**src/rtl/counter_ctrl.sv**
```systemverilog
// counter_ctrl: sequencer for a binary up-counter with a prescaled tick,
// one-shot/periodic modes, pause/resume and a registered terminal-count strobe.
module counter_ctrl #(
  parameter int WIDTH = 4,
  parameter int PW    = 4
) (
  input  logic             clk,
  input  logic             rst,
  input  logic             cfg_we,
  input  logic [WIDTH-1:0] cfg_limit,
  input  logic [PW-1:0]    cfg_presc,
  input  logic             cfg_mode,
  input  logic             start,
  input  logic             stop,
  output logic [WIDTH-1:0] count,
  output logic             busy,
  output logic             tc_pulse,
  output logic             done,
  output logic             cfg_err
);

  typedef enum logic [1:0] {IDLE, RUN, HOLD, DONE} state_e;

  state_e           state_q, state_d;
  logic [WIDTH-1:0] count_q, count_d;
  logic [WIDTH-1:0] limit_q, limit_d;
  logic [PW-1:0]    prescCnt_q, prescCnt_d;
  logic [PW-1:0]    presc_q, presc_d;
  logic             mode_q, mode_d;
  logic             busy_q, busy_d;
  logic             done_q, done_d;
  logic             tc_q, tc_d;
  logic             err_q, err_d;

  logic tick;
  logic atLimit;
  logic cfgOpen;

  assign tick    = (state_q == RUN) && (prescCnt_q == presc_q);
  assign atLimit = (count_q == limit_q);
  assign cfgOpen = (state_q == IDLE) || (state_q == DONE);

  // Next-state logic; a terminal tick is always processed even when stop
  // arrives on the same cycle, and reaching DONE overrides the pause.
  always_comb begin
    state_d    = state_q;
    count_d    = count_q;
    prescCnt_d = prescCnt_q;
    limit_d    = limit_q;
    presc_d    = presc_q;
    mode_d     = mode_q;

    if (cfg_we && cfgOpen) begin
      limit_d = cfg_limit;
      presc_d = cfg_presc;
      mode_d  = cfg_mode;
    end
    err_d = cfg_we && !cfgOpen;
    tc_d  = tick && atLimit;

    case (state_q)
      IDLE, DONE: begin
        if (start) begin
          state_d    = RUN;
          count_d    = '0;
          prescCnt_d = '0;
        end
      end
      RUN: begin
        if (tick) begin
          prescCnt_d = '0;
          if (!atLimit) begin
            count_d = count_q + 1'b1;
          end else if (mode_q) begin
            count_d = '0;
          end else begin
            state_d = DONE;
          end
        end else begin
          prescCnt_d = prescCnt_q + 1'b1;
        end
        if (stop && (state_d != DONE)) begin
          state_d = HOLD;
        end
      end
      HOLD: begin
        if (start && !stop) begin
          state_d = RUN;
        end
      end
      default: state_d = IDLE;
    endcase

    busy_d = (state_d == RUN) || (state_d == HOLD);
    done_d = (state_d == DONE);
  end

  always_ff @(posedge clk or posedge rst) begin
    if (rst) begin
      state_q    <= IDLE;
      count_q    <= '0;
      prescCnt_q <= '0;
      limit_q    <= '1;
      presc_q    <= '0;
      mode_q     <= 1'b0;
      busy_q     <= 1'b0;
      done_q     <= 1'b0;
      tc_q       <= 1'b0;
      err_q      <= 1'b0;
    end else begin
      state_q    <= state_d;
      count_q    <= count_d;
      prescCnt_q <= prescCnt_d;
      limit_q    <= limit_d;
      presc_q    <= presc_d;
      mode_q     <= mode_d;
      busy_q     <= busy_d;
      done_q     <= done_d;
      tc_q       <= tc_d;
      err_q      <= err_d;
    end
  end

  assign count    = count_q;
  assign busy     = busy_q;
  assign done     = done_q;
  assign tc_pulse = tc_q;
  assign cfg_err  = err_q;

endmodule

```
**config.mk**
```make
export PLATFORM = asap7
export DESIGN_NAME = counter_ctrl
export DESIGN_NICKNAME = d
export VERILOG_FILES = /design/src/rtl/counter_ctrl.sv
export SDC_FILE = /design/constraint.sdc
export NUM_CORES = 1
export LEC_CHECK = 0
export ABC_CLOCK_PERIOD_IN_PS = 210
export BUFFER_PORTS_ARGS = -buffer_cell BUFx2_ASAP7_75t_R
export CORE_MARGIN = 1.2
export CORE_UTILIZATION = 56
export CORNER = BC
export CTS_CLUSTER_SIZE = 28
export DETAILED_ROUTE_END_ITERATION = 6
export PLACE_DENSITY = 0.8
export SLEW_MARGIN = 30
export SYNTH_ARGS = -nofsm -noshare
export SYNTH_HDL_FRONTEND = slang
export SYNTH_SLANG_ARGS = --single-unit
```
**constraint.sdc**
```tcl
# times in ps, capacitances in fF
create_clock -name clk -period 210 [get_ports clk]
set_input_delay 21 -clock clk [delete_from_list [all_inputs] [get_ports clk]]
set_output_delay 21 -clock clk [all_outputs]
set_load 2 [all_outputs]
```
After elaboration in Yosys (flattened, before gate mapping)
Index checks and enable logic that the tools add are counted.
Cells by class
  add/sub/neg operators: 2
  eq/ne operators: 12
  multiplexer cells: 15
  reduce and logical (&&, ||, !) cells: 15
Operator list (count)
  $mux W4: 5
  $pmux W4 S2: 2
  $mux W2: 7
  $add A4 B1 Y4 const B: 2
  $eq A2 B2 Y1 const B: 4
  $eq A4 B4 Y1: 2
  $logic_and A1 B1 Y1: 6
  $ne A2 B2 Y1 const B: 3
  $pmux W2 S3: 1
  $eq A2 B1 Y1 const B: 2
  $reduce_and A4 Y1: 1
  $ne A3 B3 Y1 const B: 1
  $logic_not A1 Y1: 2
  $logic_not A2 Y1: 1
  $logic_or A1 B1 Y1: 2
  $reduce_and A2 Y1: 1
  $reduce_bool A2 Y1: 1
  $reduce_or A2 Y1: 1
Word-level totals
  output and inout bits: 8
  input bits: 14
  register bits after elaboration: 23
  word-level logic and storage cells: 54

Logic depth before layout (Yosys ltp)
Gate-level depths: netlist (run 1).
  depth after elaboration: 10
  mapped depth: 7
  mapped depth without buffers: 5

Least setup slack after synthesis (run 1)
OpenSTA, ideal clock, no wires.
  path kind: register to register
  start: reg count_q[3] (netlist: count[3])
  end: reg count_q[2] (netlist: count[2])
  stages on the path, launching flop included: 6
  data required time: 194.3 ps
  clock period less this slack: 192.1 ps
  data arrival time: 176.4 ps
  buffers on the path: 0
  slack: 17.9 ps
  library setup time: 15.7 ps
  path through: DFFASRHQNx1 -> XOR2x2 -> OR4x1 -> OR3x2 -> OA211x2 -> OAI22x1
Between the ends
  cells in the longest elaborated chain, start to end: 4
Ends and longest elaborated chain
  start, declared: RTL line 25  | logic [WIDTH-1:0] count_q, count_d;
  start signal, assigned: RTL line 112  | count_q <= count_d;
  $eq A4 B4 Y1 (*): RTL line 40  | assign atLimit = (count_q == limit_q);
  $mux W4: RTL line 72  | if (!atLimit) begin
  $mux W4: RTL line 70  | if (tick) begin
  $pmux W4 S2: RTL line 61  | case (state_q)
Mark *: on every way between the ends. The rest lies on a longest branch, timed or not. The select of a mux whose other input is x is not followed.
A chain may end at the register's enable or synchronous reset.

Worst setup path in the final report (run 1)
  start: reg prescCnt_q[2]
  end: reg count_q[3] (netlist: count[3])
Between the ends
  cells in the longest elaborated chain, start to end: 4
Ends and longest elaborated chain
  start, declared: RTL line 27  | logic [PW-1:0] prescCnt_q, prescCnt_d;
  start signal, assigned: RTL line 113  | prescCnt_q <= prescCnt_d;
  $eq A4 B4 Y1: RTL line 39  | assign tick = (state_q == RUN) && (prescCnt_q == presc_q);
  $logic_and A1 B1 Y1: RTL line 39
  $ne A2 B2 Y1 (no source line)
  $reduce_and A4 Y1 (no source line)
Every way passes these cells.

==> qor.yml, run 1 <==
global_routing:
  use_m2: 0.1268
  grt_pass1_wl_um: 499
  use_m3: 0.1095
  track_usage: 0.05618
  grt_use_m4: 0.02685
  top_usage_layer: "M2"
  overflow: 0
  grt_max_degree: 19
  grt_pass1_vias: 1195
critical_path:
  r2r_slack_ps: 16
  cp.required_ps: 233
  path_class: "reg -> reg"
  end_kind: "register"
  path_max_fanout: 5
  start_kind: "register"
  worstPathArrival_ps: 218
route:
  viasPerCell: 5.640
  drt_wl_total_um: 296
  route.detailed.drc: 0
  routed-via-count: 1252
  antenna_left: 0
  firstDrtPassIters: 2
  wl_per_cell_um: 1.333
  drt_iter0_drc: 31
cts:
  cts_sinks: 23
  cts_root_buf: "BUFx2"
  cts_tree: "built"
  cts.reportedPaths.clkPinSlew_ps: 29
  htree_levels: 1
  cts_resized: 0
  cts_buffer_depth: 2
  cts_buffers: 3
  clock_latency_ps: 36
synth:
  synth_area_um2: 18.56
  ys_warn_count: 1
  avgSynthCellArea_um2: 0.1534
  synthCells: 121
  ys.flop_type: "DFFASRHQNx1"
  async_flop_share: 1.000
  yosysUniqueCellTypes: 29
  yosysSeqAreaShare: 0.4698
  ys_ff_latch: 23
floorplanning:
  core_um2: 30.62
  die_x_um: 8.157
  ios: 22
  dieArea_um2: 66.54
  start_util: 0.6062
  fp.dieH_um: 8.157
  rows: 20
sta:
  clock.fmax_mhz: 5147
  tightest_slew_ps: 62.94
  final-hold-violation-count: 0
  finalSetupViolations: 0
  rsz0062_at_grt: "no"
  finalCriticalPeriod_ps: 194.3
  period_share: 0.9252
  setup_tns_ps: 0
  finClkSkew_ps: 2.976
  finalMaxSlewViolations: 0
  slew_headroom: 0.8033
status:
  status: "finished, final reports clean"
final_layout:
  insertedDiodeCount: 0
  syn2layout_area_growth_pct: 27.50
  drive_gt1_frac: 0.4231
  final_nets: 197
pwr:
  power.density_nw_per_um2: 41260
  power_mw: 0.9762
  peakVddDrop_v: 0.02230
  power_leakage_nw: 11.75
placed_design:
  place_hpwl_um: 229.6
  port_buffers: 21
  place.gp.congestion: 0.5309
job:
  maxCapViolCount: 0
worst_hold_path:
  hp-class: "in -> async"
Yosys cell counts (3+ instances only):
cell type / number / area (um2)
OR3x1: 3 / 0.2624
AOI21x1: 3 / 0.3499
NOR2x1: 5 / 0.4374
XOR2x2: 7 / 1.123
OR4x1: 4 / 0.4082
AO21x1: 3 / 0.2624
DFFASRHQNx1: 23 / 8.719
AND2x2: 5 / 0.4374
INVx1: 15 / 0.6561
OA21x2: 11 / 1.123
XNOR2x2: 6 / 0.9623
NAND2x1: 15 / 1.312
cell type report:
class | instances | area [um2]
tie cells | 23 | 1.006
clock buffers | 4 | 0.4520
flip-flops and latches | 23 | 8.719
multi-input cells | 78 | 8.748
repair buffers | 39 | 2.916
inverters | 15 | 0.6561
fillers | 154 | 6.955
well taps | 40 | 1.166
worst paths after layout:
check / startpoint / endpoint / cells past startpoint
min: rst / count[3] / 3
max in group asynchronous: rst / state_q[0] / 4
min reg2reg: count[2] / count[2] / 1
min in group clk: cfg_we / cfg_err / 3
max reg2reg: prescCnt_q[2] / count[3] / 5
max: prescCnt_q[2] / count[3] / 5
routing by layer:
| layer | up-vias | wire length [um] |
|---|---|---|
| M1 | 493 | - |
| M2 | 688 | 112 |
| M3 | 62 | 147 |
| M4 | 9 | 29 |
| M5 | 0 | 7 |
| M6 | 0 | 0 |
| M7 | - | 0 |
flip-flops by register name (all words and copies together), names as in the netlist:
name and cells:
done 1, mode_q 1, cfg_err 1, count 4, tc_pulse 1, presc_q 4, busy 1, state_q 2
prescCnt_q 4, limit_q 4
worst max-delay path: stages, from the launching register on:
cell and delay (ps):
DFFASRHQNx1 56, XOR2x2 24, OR4x1 37, AO21x1 27, OR3x1 25, AOI22x1 12
power breakdown:
group	internal [mW]	switching [mW]	total, mW
Sequential	0.258	0.0745	0.333
Clock	0.0519	0.0515	0.103
Combinational	0.299	0.242	0.540
metrics by stage:
step	cells	worst slack, ps	hold slack (ps)	area (um2)	util
2_1_floorplan	143	17.94	21.17	19.52	-
3_3_place_gp	205	22.15	32.65	22.26	0.7271
3_5_place_dp	205	19.18	33.19	22.26	0.7271
4_1_cts	222	16.84	3.576	23.66	0.7729
5_1_grt	222	10.54	4.258	23.66	0.7729
6_report	222	15.70	3.813	23.66	0.7729
cell usage in the layout, fill, tap and decap left out, types with 6 or more instances in the layout:
cell type    instances
DFFASRHQNx1         23
XNOR2x2              6
BUFx2               37
TIEHIx1             23
XOR2x2               7
OA21x2              11
NAND2x1             15
INVx1               15
cell families (layout without fill, tap and decap cells):
group                      count (synthesis)  count (layout)  share of synthesized area
AOI/OAI and AO/OA                         25              25                     0.1508
xor gates and xnor gates                  14              14                     0.1218
adders and majority gates                  1               1                   0.007070
buffers and inverters                     19              58                    0.05656
DFF                                       23              23                     0.4698
other                                      1              23                   0.002357
and+or+nand+nor                           38              38                     0.1917
timing repair:
| action | in CTS | in global routing |
|---|---|---|
| setup endpoints to repair | 0 | 0 |
| endpoints found under the hold margin | 20 | 0 |
| setup buffers | 0 | 0 |
| hold buffers | 13 | 0 |
No activity file was read; power rests on OpenSTA's default activity.
==> run 2: changes to the inputs <==
Settings changed: ABC_CLOCK_PERIOD_IN_PS 210 to 220, SLEW_MARGIN 30 to 20.
Clock period 210 ps to 220 ps, I/O delays scaled along.
==> run 2 against run 1 <==
Effect of this change: flip-flop and latch count is the same; clock-buffer cell count is the same; worst hold slack improved by 5.2 ps; cell area is 2.1% lower; clock skew fell by 0.19 ps; largest cell class unchanged; largest power group unchanged.
==> qor.yml, run 2 (synthesis gave the netlist of run 1 again) <==
status:
  status: "finished, final reports clean"
floorplanning:
  rows: 20
  start_util: 0.6062
  ios: 22
  fp.dieH_um: 8.157
  core_um2: 30.62
  die_x_um: 8.157
  dieArea_um2: 66.54
route:
  drt_iter0_drc: 44
  routed-via-count: 1228
  drt_wl_total_um: 292
  viasPerCell: 5.633
  wl_per_cell_um: 1.339
  antenna_left: 0
  firstDrtPassIters: 2
  route.detailed.drc: 0
final_layout:
  insertedDiodeCount: 0
  drive_gt1_frac: 0.4101
  design_area_um2: 23.17
  syn2layout_area_growth_pct: 24.83
  fill_cells: 162
  final_common_cell: "BUFx2"
  layout_common_cells: "BUFx2, DFFASRHQNx1, TIEHIx1"
  final_nets: 193
global_routing:
  grt_pass1_vias: 1192
  grt_pass1_wl_um: 516
  overflow: 0
  grt_max_degree: 24
  track_usage: 0.05863
pwr:
  power.density_nw_per_um2: 38750
  power_leakage_nw: 11.23
  peakVddDrop_v: 0.01838
  power_mw: 0.8978
sta:
  whs_ps: 8.964
  finalSetupViolations: 0
  rsz0062_at_grt: "no"
  final-hold-violation-count: 0
  setup_ws_ps: 19.90
  slew_headroom: 0.5235
  setup_tns_ps: 0
  clock.fmax_mhz: 4997
  finalMaxSlewViolations: 0
  tightest_slew_ps: 152.5
  finClkSkew_ps: 2.788
  finalCriticalPeriod_ps: 200.1
  period_share: 0.9095
cts:
  cts_root_buf: "BUFx2"
  htree_levels: 1
  cts_buffer_depth: 2
  cts_buffers: 3
  postCtsSetupBuffers: 0
  cts.reportedPaths.clkPinSlew_ps: 27
  cts_sinks: 23
  clock_latency_ps: 36
  cts_resized: 0
  holdBufCountCts: 12
  cts_tree: "built"
placed_design:
  place_hpwl_um: 220.1
  placed_area_um2: 22.00
  pre_cts_ws_ps: 22.99
  place.gp.congestion: 0.5030
  port_buffers: 21
critical_path:
  cpPeakStageDelay_ps: 62
  worstPathArrival_ps: 224
  cp.required_ps: 244
  path_class: "reg -> reg"
  r2r_slack_ps: 20
  crit_slowest_cell: "DFFASRHQNx1"
  timing.critical_path.cells: "XOR2x2 > OR4x1 > OR3x2 > OA211x2 > OAI22x1"
  r2r_end: "count[2]"
  cp-endpoint: "count[2]"
  r2r_start: "count[3]"
  start_kind: "register"
  startpoint: "count[3]"
  end_kind: "register"
  rr_worst_depth: 5
  path_max_fanout: 5
job:
  maxCapViolCount: 0
worst_hold_path:
  hp-class: "in -> reg"
run 2: cell count changes in the layout (fill, tap and decap cells not counted), sizes merged:
cell / change
BUF: -4
run 2: cell type report:
| type | instances | area (um2) | area share |
|---|---|---|---|
| tie | 23 | 1.006 | 0.04342 |
| sequential | 23 | 8.719 | 0.3763 |
| tap | 40 | 1.166 | 0.05035 |
| inverter | 15 | 0.6561 | 0.02832 |
| clock buffer | 4 | 0.2916 | 0.01259 |
| multi-input combinational | 78 | 8.748 | 0.3776 |
| timing repair buffer | 35 | 2.581 | 0.1114 |
run 2: routing by layer:
metal	up-vias	track usage	wire [um]
M7	-	0	0
M6	0	0	0
M5	0	0.02061	8
M4	10	0.02135	22
M3	49	0.1099	140
M2	685	0.1368	121
M1	484	-	-
run 2: where the power goes:
group          total (mW)  switching [mW]  internal [mW]
combinational       0.507           0.227          0.280
clock              0.0704          0.0460         0.0244
sequential          0.320          0.0739          0.247
total               0.898           0.347          0.551
run 2: worst max-delay path, delay by kind of cell (launching register included):
kind | cells | cell delay [ps]
AND/OR/NAND/NOR | 2 | 61
AO/OA/AOI/OAI | 2 | 40
XOR/XNOR | 1 | 26
flip-flops | 1 | 62
run 2: worst min path at each step:
stage               startpoint    endpoint  slack [ps]  cells past startpoint
floorplan                 stop  state_q[1]          22                      2
global placement        cfg_we     cfg_err          37                      2
detailed placement      cfg_we     cfg_err          38                      2
CTS                     cfg_we     cfg_err           8                      3
global route            cfg_we     cfg_err           7                      3
finish                  cfg_we     cfg_err           9                      3
run 2: through the flow:
step           utilization  instances
5_1_grt             0.7567        218
6_report            0.7567        218
3_5_place_dp        0.7186        202
4_1_cts             0.7567        218
3_3_place_gp        0.7186        202
2_1_floorplan            -        143
==> run 3: changes to the inputs <==
--- a/config.mk
+++ b/config.mk
@@ -10,3 +10,3 @@
 export CORE_MARGIN = 1.2
-export CORE_UTILIZATION = 56
+export CORE_UTILIZATION = 50
 export CORNER = BC
@@ -14,3 +14,4 @@
 export DETAILED_ROUTE_END_ITERATION = 6
-export PLACE_DENSITY = 0.8
+export HOLD_SLACK_MARGIN = 3.0
+export PLACE_DENSITY = 0.73
 export SLEW_MARGIN = 20
==> constraint.sdc (replaced) <==
# times in ps, capacitances in fF
create_clock -name clk -period 220 [get_ports clk]
set_input_delay 11 -clock clk [delete_from_list [all_inputs] [get_ports clk]]
set_output_delay 11 -clock clk [all_outputs]
set_load 2 [all_outputs]
==> run 3 against run 2 <==
Effect of this change: first-iteration DRC count fell by 86%; non-clock buffer count up 12; clock power about the same; critical path depth unchanged; sequential share of layout area is 1.5 points lower; combinational power up 1%; flip-flop and latch count is the same; routed wire length is 6.5% higher; register-to-register slack barely moved; clock skew down 0.097 ps; clock-buffer cell count stayed put; power grew 0.70%; critical path type unchanged; highest routed layer unchanged.
==> qor.yml, run 3 (synthesis gave the netlist of run 1 again) <==
sta:
  period_share: 0.9092
  finalCriticalPeriod_ps: 200.0
  finalMaxSlewViolations: 0
  clock.fmax_mhz: 4999
  rsz0062_at_grt: "no"
  finalSetupViolations: 0
  final-hold-violation-count: 0
  slew_headroom: 0.5272
  setup_tns_ps: 0
  finClkSkew_ps: 2.691
  tightest_slew_ps: 151.3
job:
  maxCapViolCount: 0
route:
  drt_wl_total_um: 311
  route.detailed.drc: 0
  antenna_left: 0
  wl_per_cell_um: 1.329
  wl_m4_um: 27
  wl_m2_um: 121
  drt_iter0_drc: 6
  firstDrtPassIters: 3
  m3_length_um: 155
  routed-via-count: 1308
  viasPerCell: 5.590
final_layout:
  fill_cells: 186
  design_area_um2: 24.16
  final_common_cell: "BUFx2"
  layout_common_cells: "BUFx2, DFFASRHQNx1, TIEHIx1"
  drive_gt1_frac: 0.4474
  insertedDiodeCount: 0
  final_nets: 205
  syn2layout_area_growth_pct: 30.17
pwr:
  p_switching_mw: 0.3496
  swShare: 0.3868
  power_leakage_nw: 11.75
  power_mw: 0.9040
  peakVddDrop_v: 0.01101
  p_int_mw: 0.5544
  power_frac_seq: 0.355
  power.density_nw_per_um2: 37420
  p_comb_frac: 0.566
  power_frac_clock: 0.078
critical_path:
  startpoint: "count[3]"
  path_max_fanout: 5
  start_kind: "register"
  path_class: "reg -> reg"
  timing.critical_path.cells: "XOR2x2 > OR4x1 > OR3x2 > OA211x2 > OAI22x1"
  r2r_start: "count[3]"
  cpPeakStageDelay_ps: 61
  worstPathArrival_ps: 224
  worst-path-buf-inv: 0
  r2r_slack_ps: 20
  cp.required_ps: 244
  end_kind: "register"
  crit_slowest_cell: "DFFASRHQNx1"
  crit_family: "simple AND/OR/NAND/NOR gates"
cts:
  cts.reportedPaths.clkPinSlew_ps: 28
  cts_root_buf: "BUFx2"
  cts_tree: "built"
  cts_sinks: 23
  cts_buffers: 3
  postCtsSetupBuffers: 0
  cts_buffer_depth: 2
  htree_levels: 1
  clock_latency_ps: 35
placed_design:
  place.gp.congestion: 0.4799
  placed_area_um2: 22.12
  port_buffers: 21
  place_hpwl_um: 237.5
floorplanning:
  start_util: 0.5166
  die_x_um: 8.492
  rows: 22
  ios: 22
  dieArea_um2: 72.11
  core_um2: 35.93
  fp.dieH_um: 8.492
global_routing:
  grt_pass1_wl_um: 530
  grt_max_degree: 24
  track_usage: 0.05757
  overflow: 0
  grt_pass1_vias: 1249
worst_hold_path:
  hp-class: "in -> async"
status:
  status: "finished, final reports clean"
run 3: cell types whose count changed in the layout (fill, tap and decap cells not counted):
cell	delta
BUFx2	+12
run 3: power groups by stage:
stage	clock network (mW)	registers, mW	logic [mW]
global route	0.0754	0.327	0.536
global placement	0	0.325	0.496
CTS	0.0712	0.322	0.514
detailed placement	0	0.327	0.503
finish	0.0707	0.321	0.512
floorplan	0	0.312	0.462
run 3: cell type report:
cell class | instances | area [um2] | area share
Sequential cell | 23 | 8.719 | 0.3609
Timing Repair Buffer | 47 | 3.455 | 0.1430
Tap cell | 44 | 1.283 | 0.05311
Multi-Input combinational cell | 78 | 8.748 | 0.3621
Tie cell | 23 | 1.006 | 0.04164
Inverter | 15 | 0.6561 | 0.02716
Clock buffer | 4 | 0.2916 | 0.01207
run 3: per-layer routing:
layer  track usage  part of all wire
M7               0                 0
M5         0.01855             0.023
M3          0.1165              0.50
M6               0                 0
M4         0.02249             0.087
M2          0.1237              0.39
run 3: worst reg2reg max path, stage by stage, from the launching register on:
cell,delay [ps]
DFFASRHQNx1,61
XOR2x2,26
OR4x1,31
OR3x2,30
OA211x2,30
OAI22x1,11
run 3: metrics by stage:
| step | setup WS, ps | util | cells | hold slack [ps] |
|---|---|---|---|---|
| after floorplan | 27.94 | - | 143 | 11.17 |
| final | 19.97 | 0.6725 | 234 | 7.364 |
| after CTS | 20.17 | 0.6725 | 234 | 7.857 |
| after global routing | 15.53 | 0.6725 | 234 | 7.362 |
| after global placement | 25.81 | 0.6157 | 206 | 26.50 |
| after detailed placement | 22.14 | 0.6157 | 206 | 26.86 |
run 3: worst paths after layout:
path | depth (start not counted) | to
setup / recovery | 5 | count[2]
hold / removal | 2 | mode_q
setup reg to reg | 5 | count[2]
hold reg to reg | 1 | count[2]
max in group asynchronous | 2 | limit_q[2]
min in group clk | 4 | state_q[0]
run 3: what timing repair did:
action,in CTS,in global routing
endpoints found under the setup margin,0,0
endpoints found under the hold margin,13,0
hold buffers,24,0
gates resized for setup,0,0
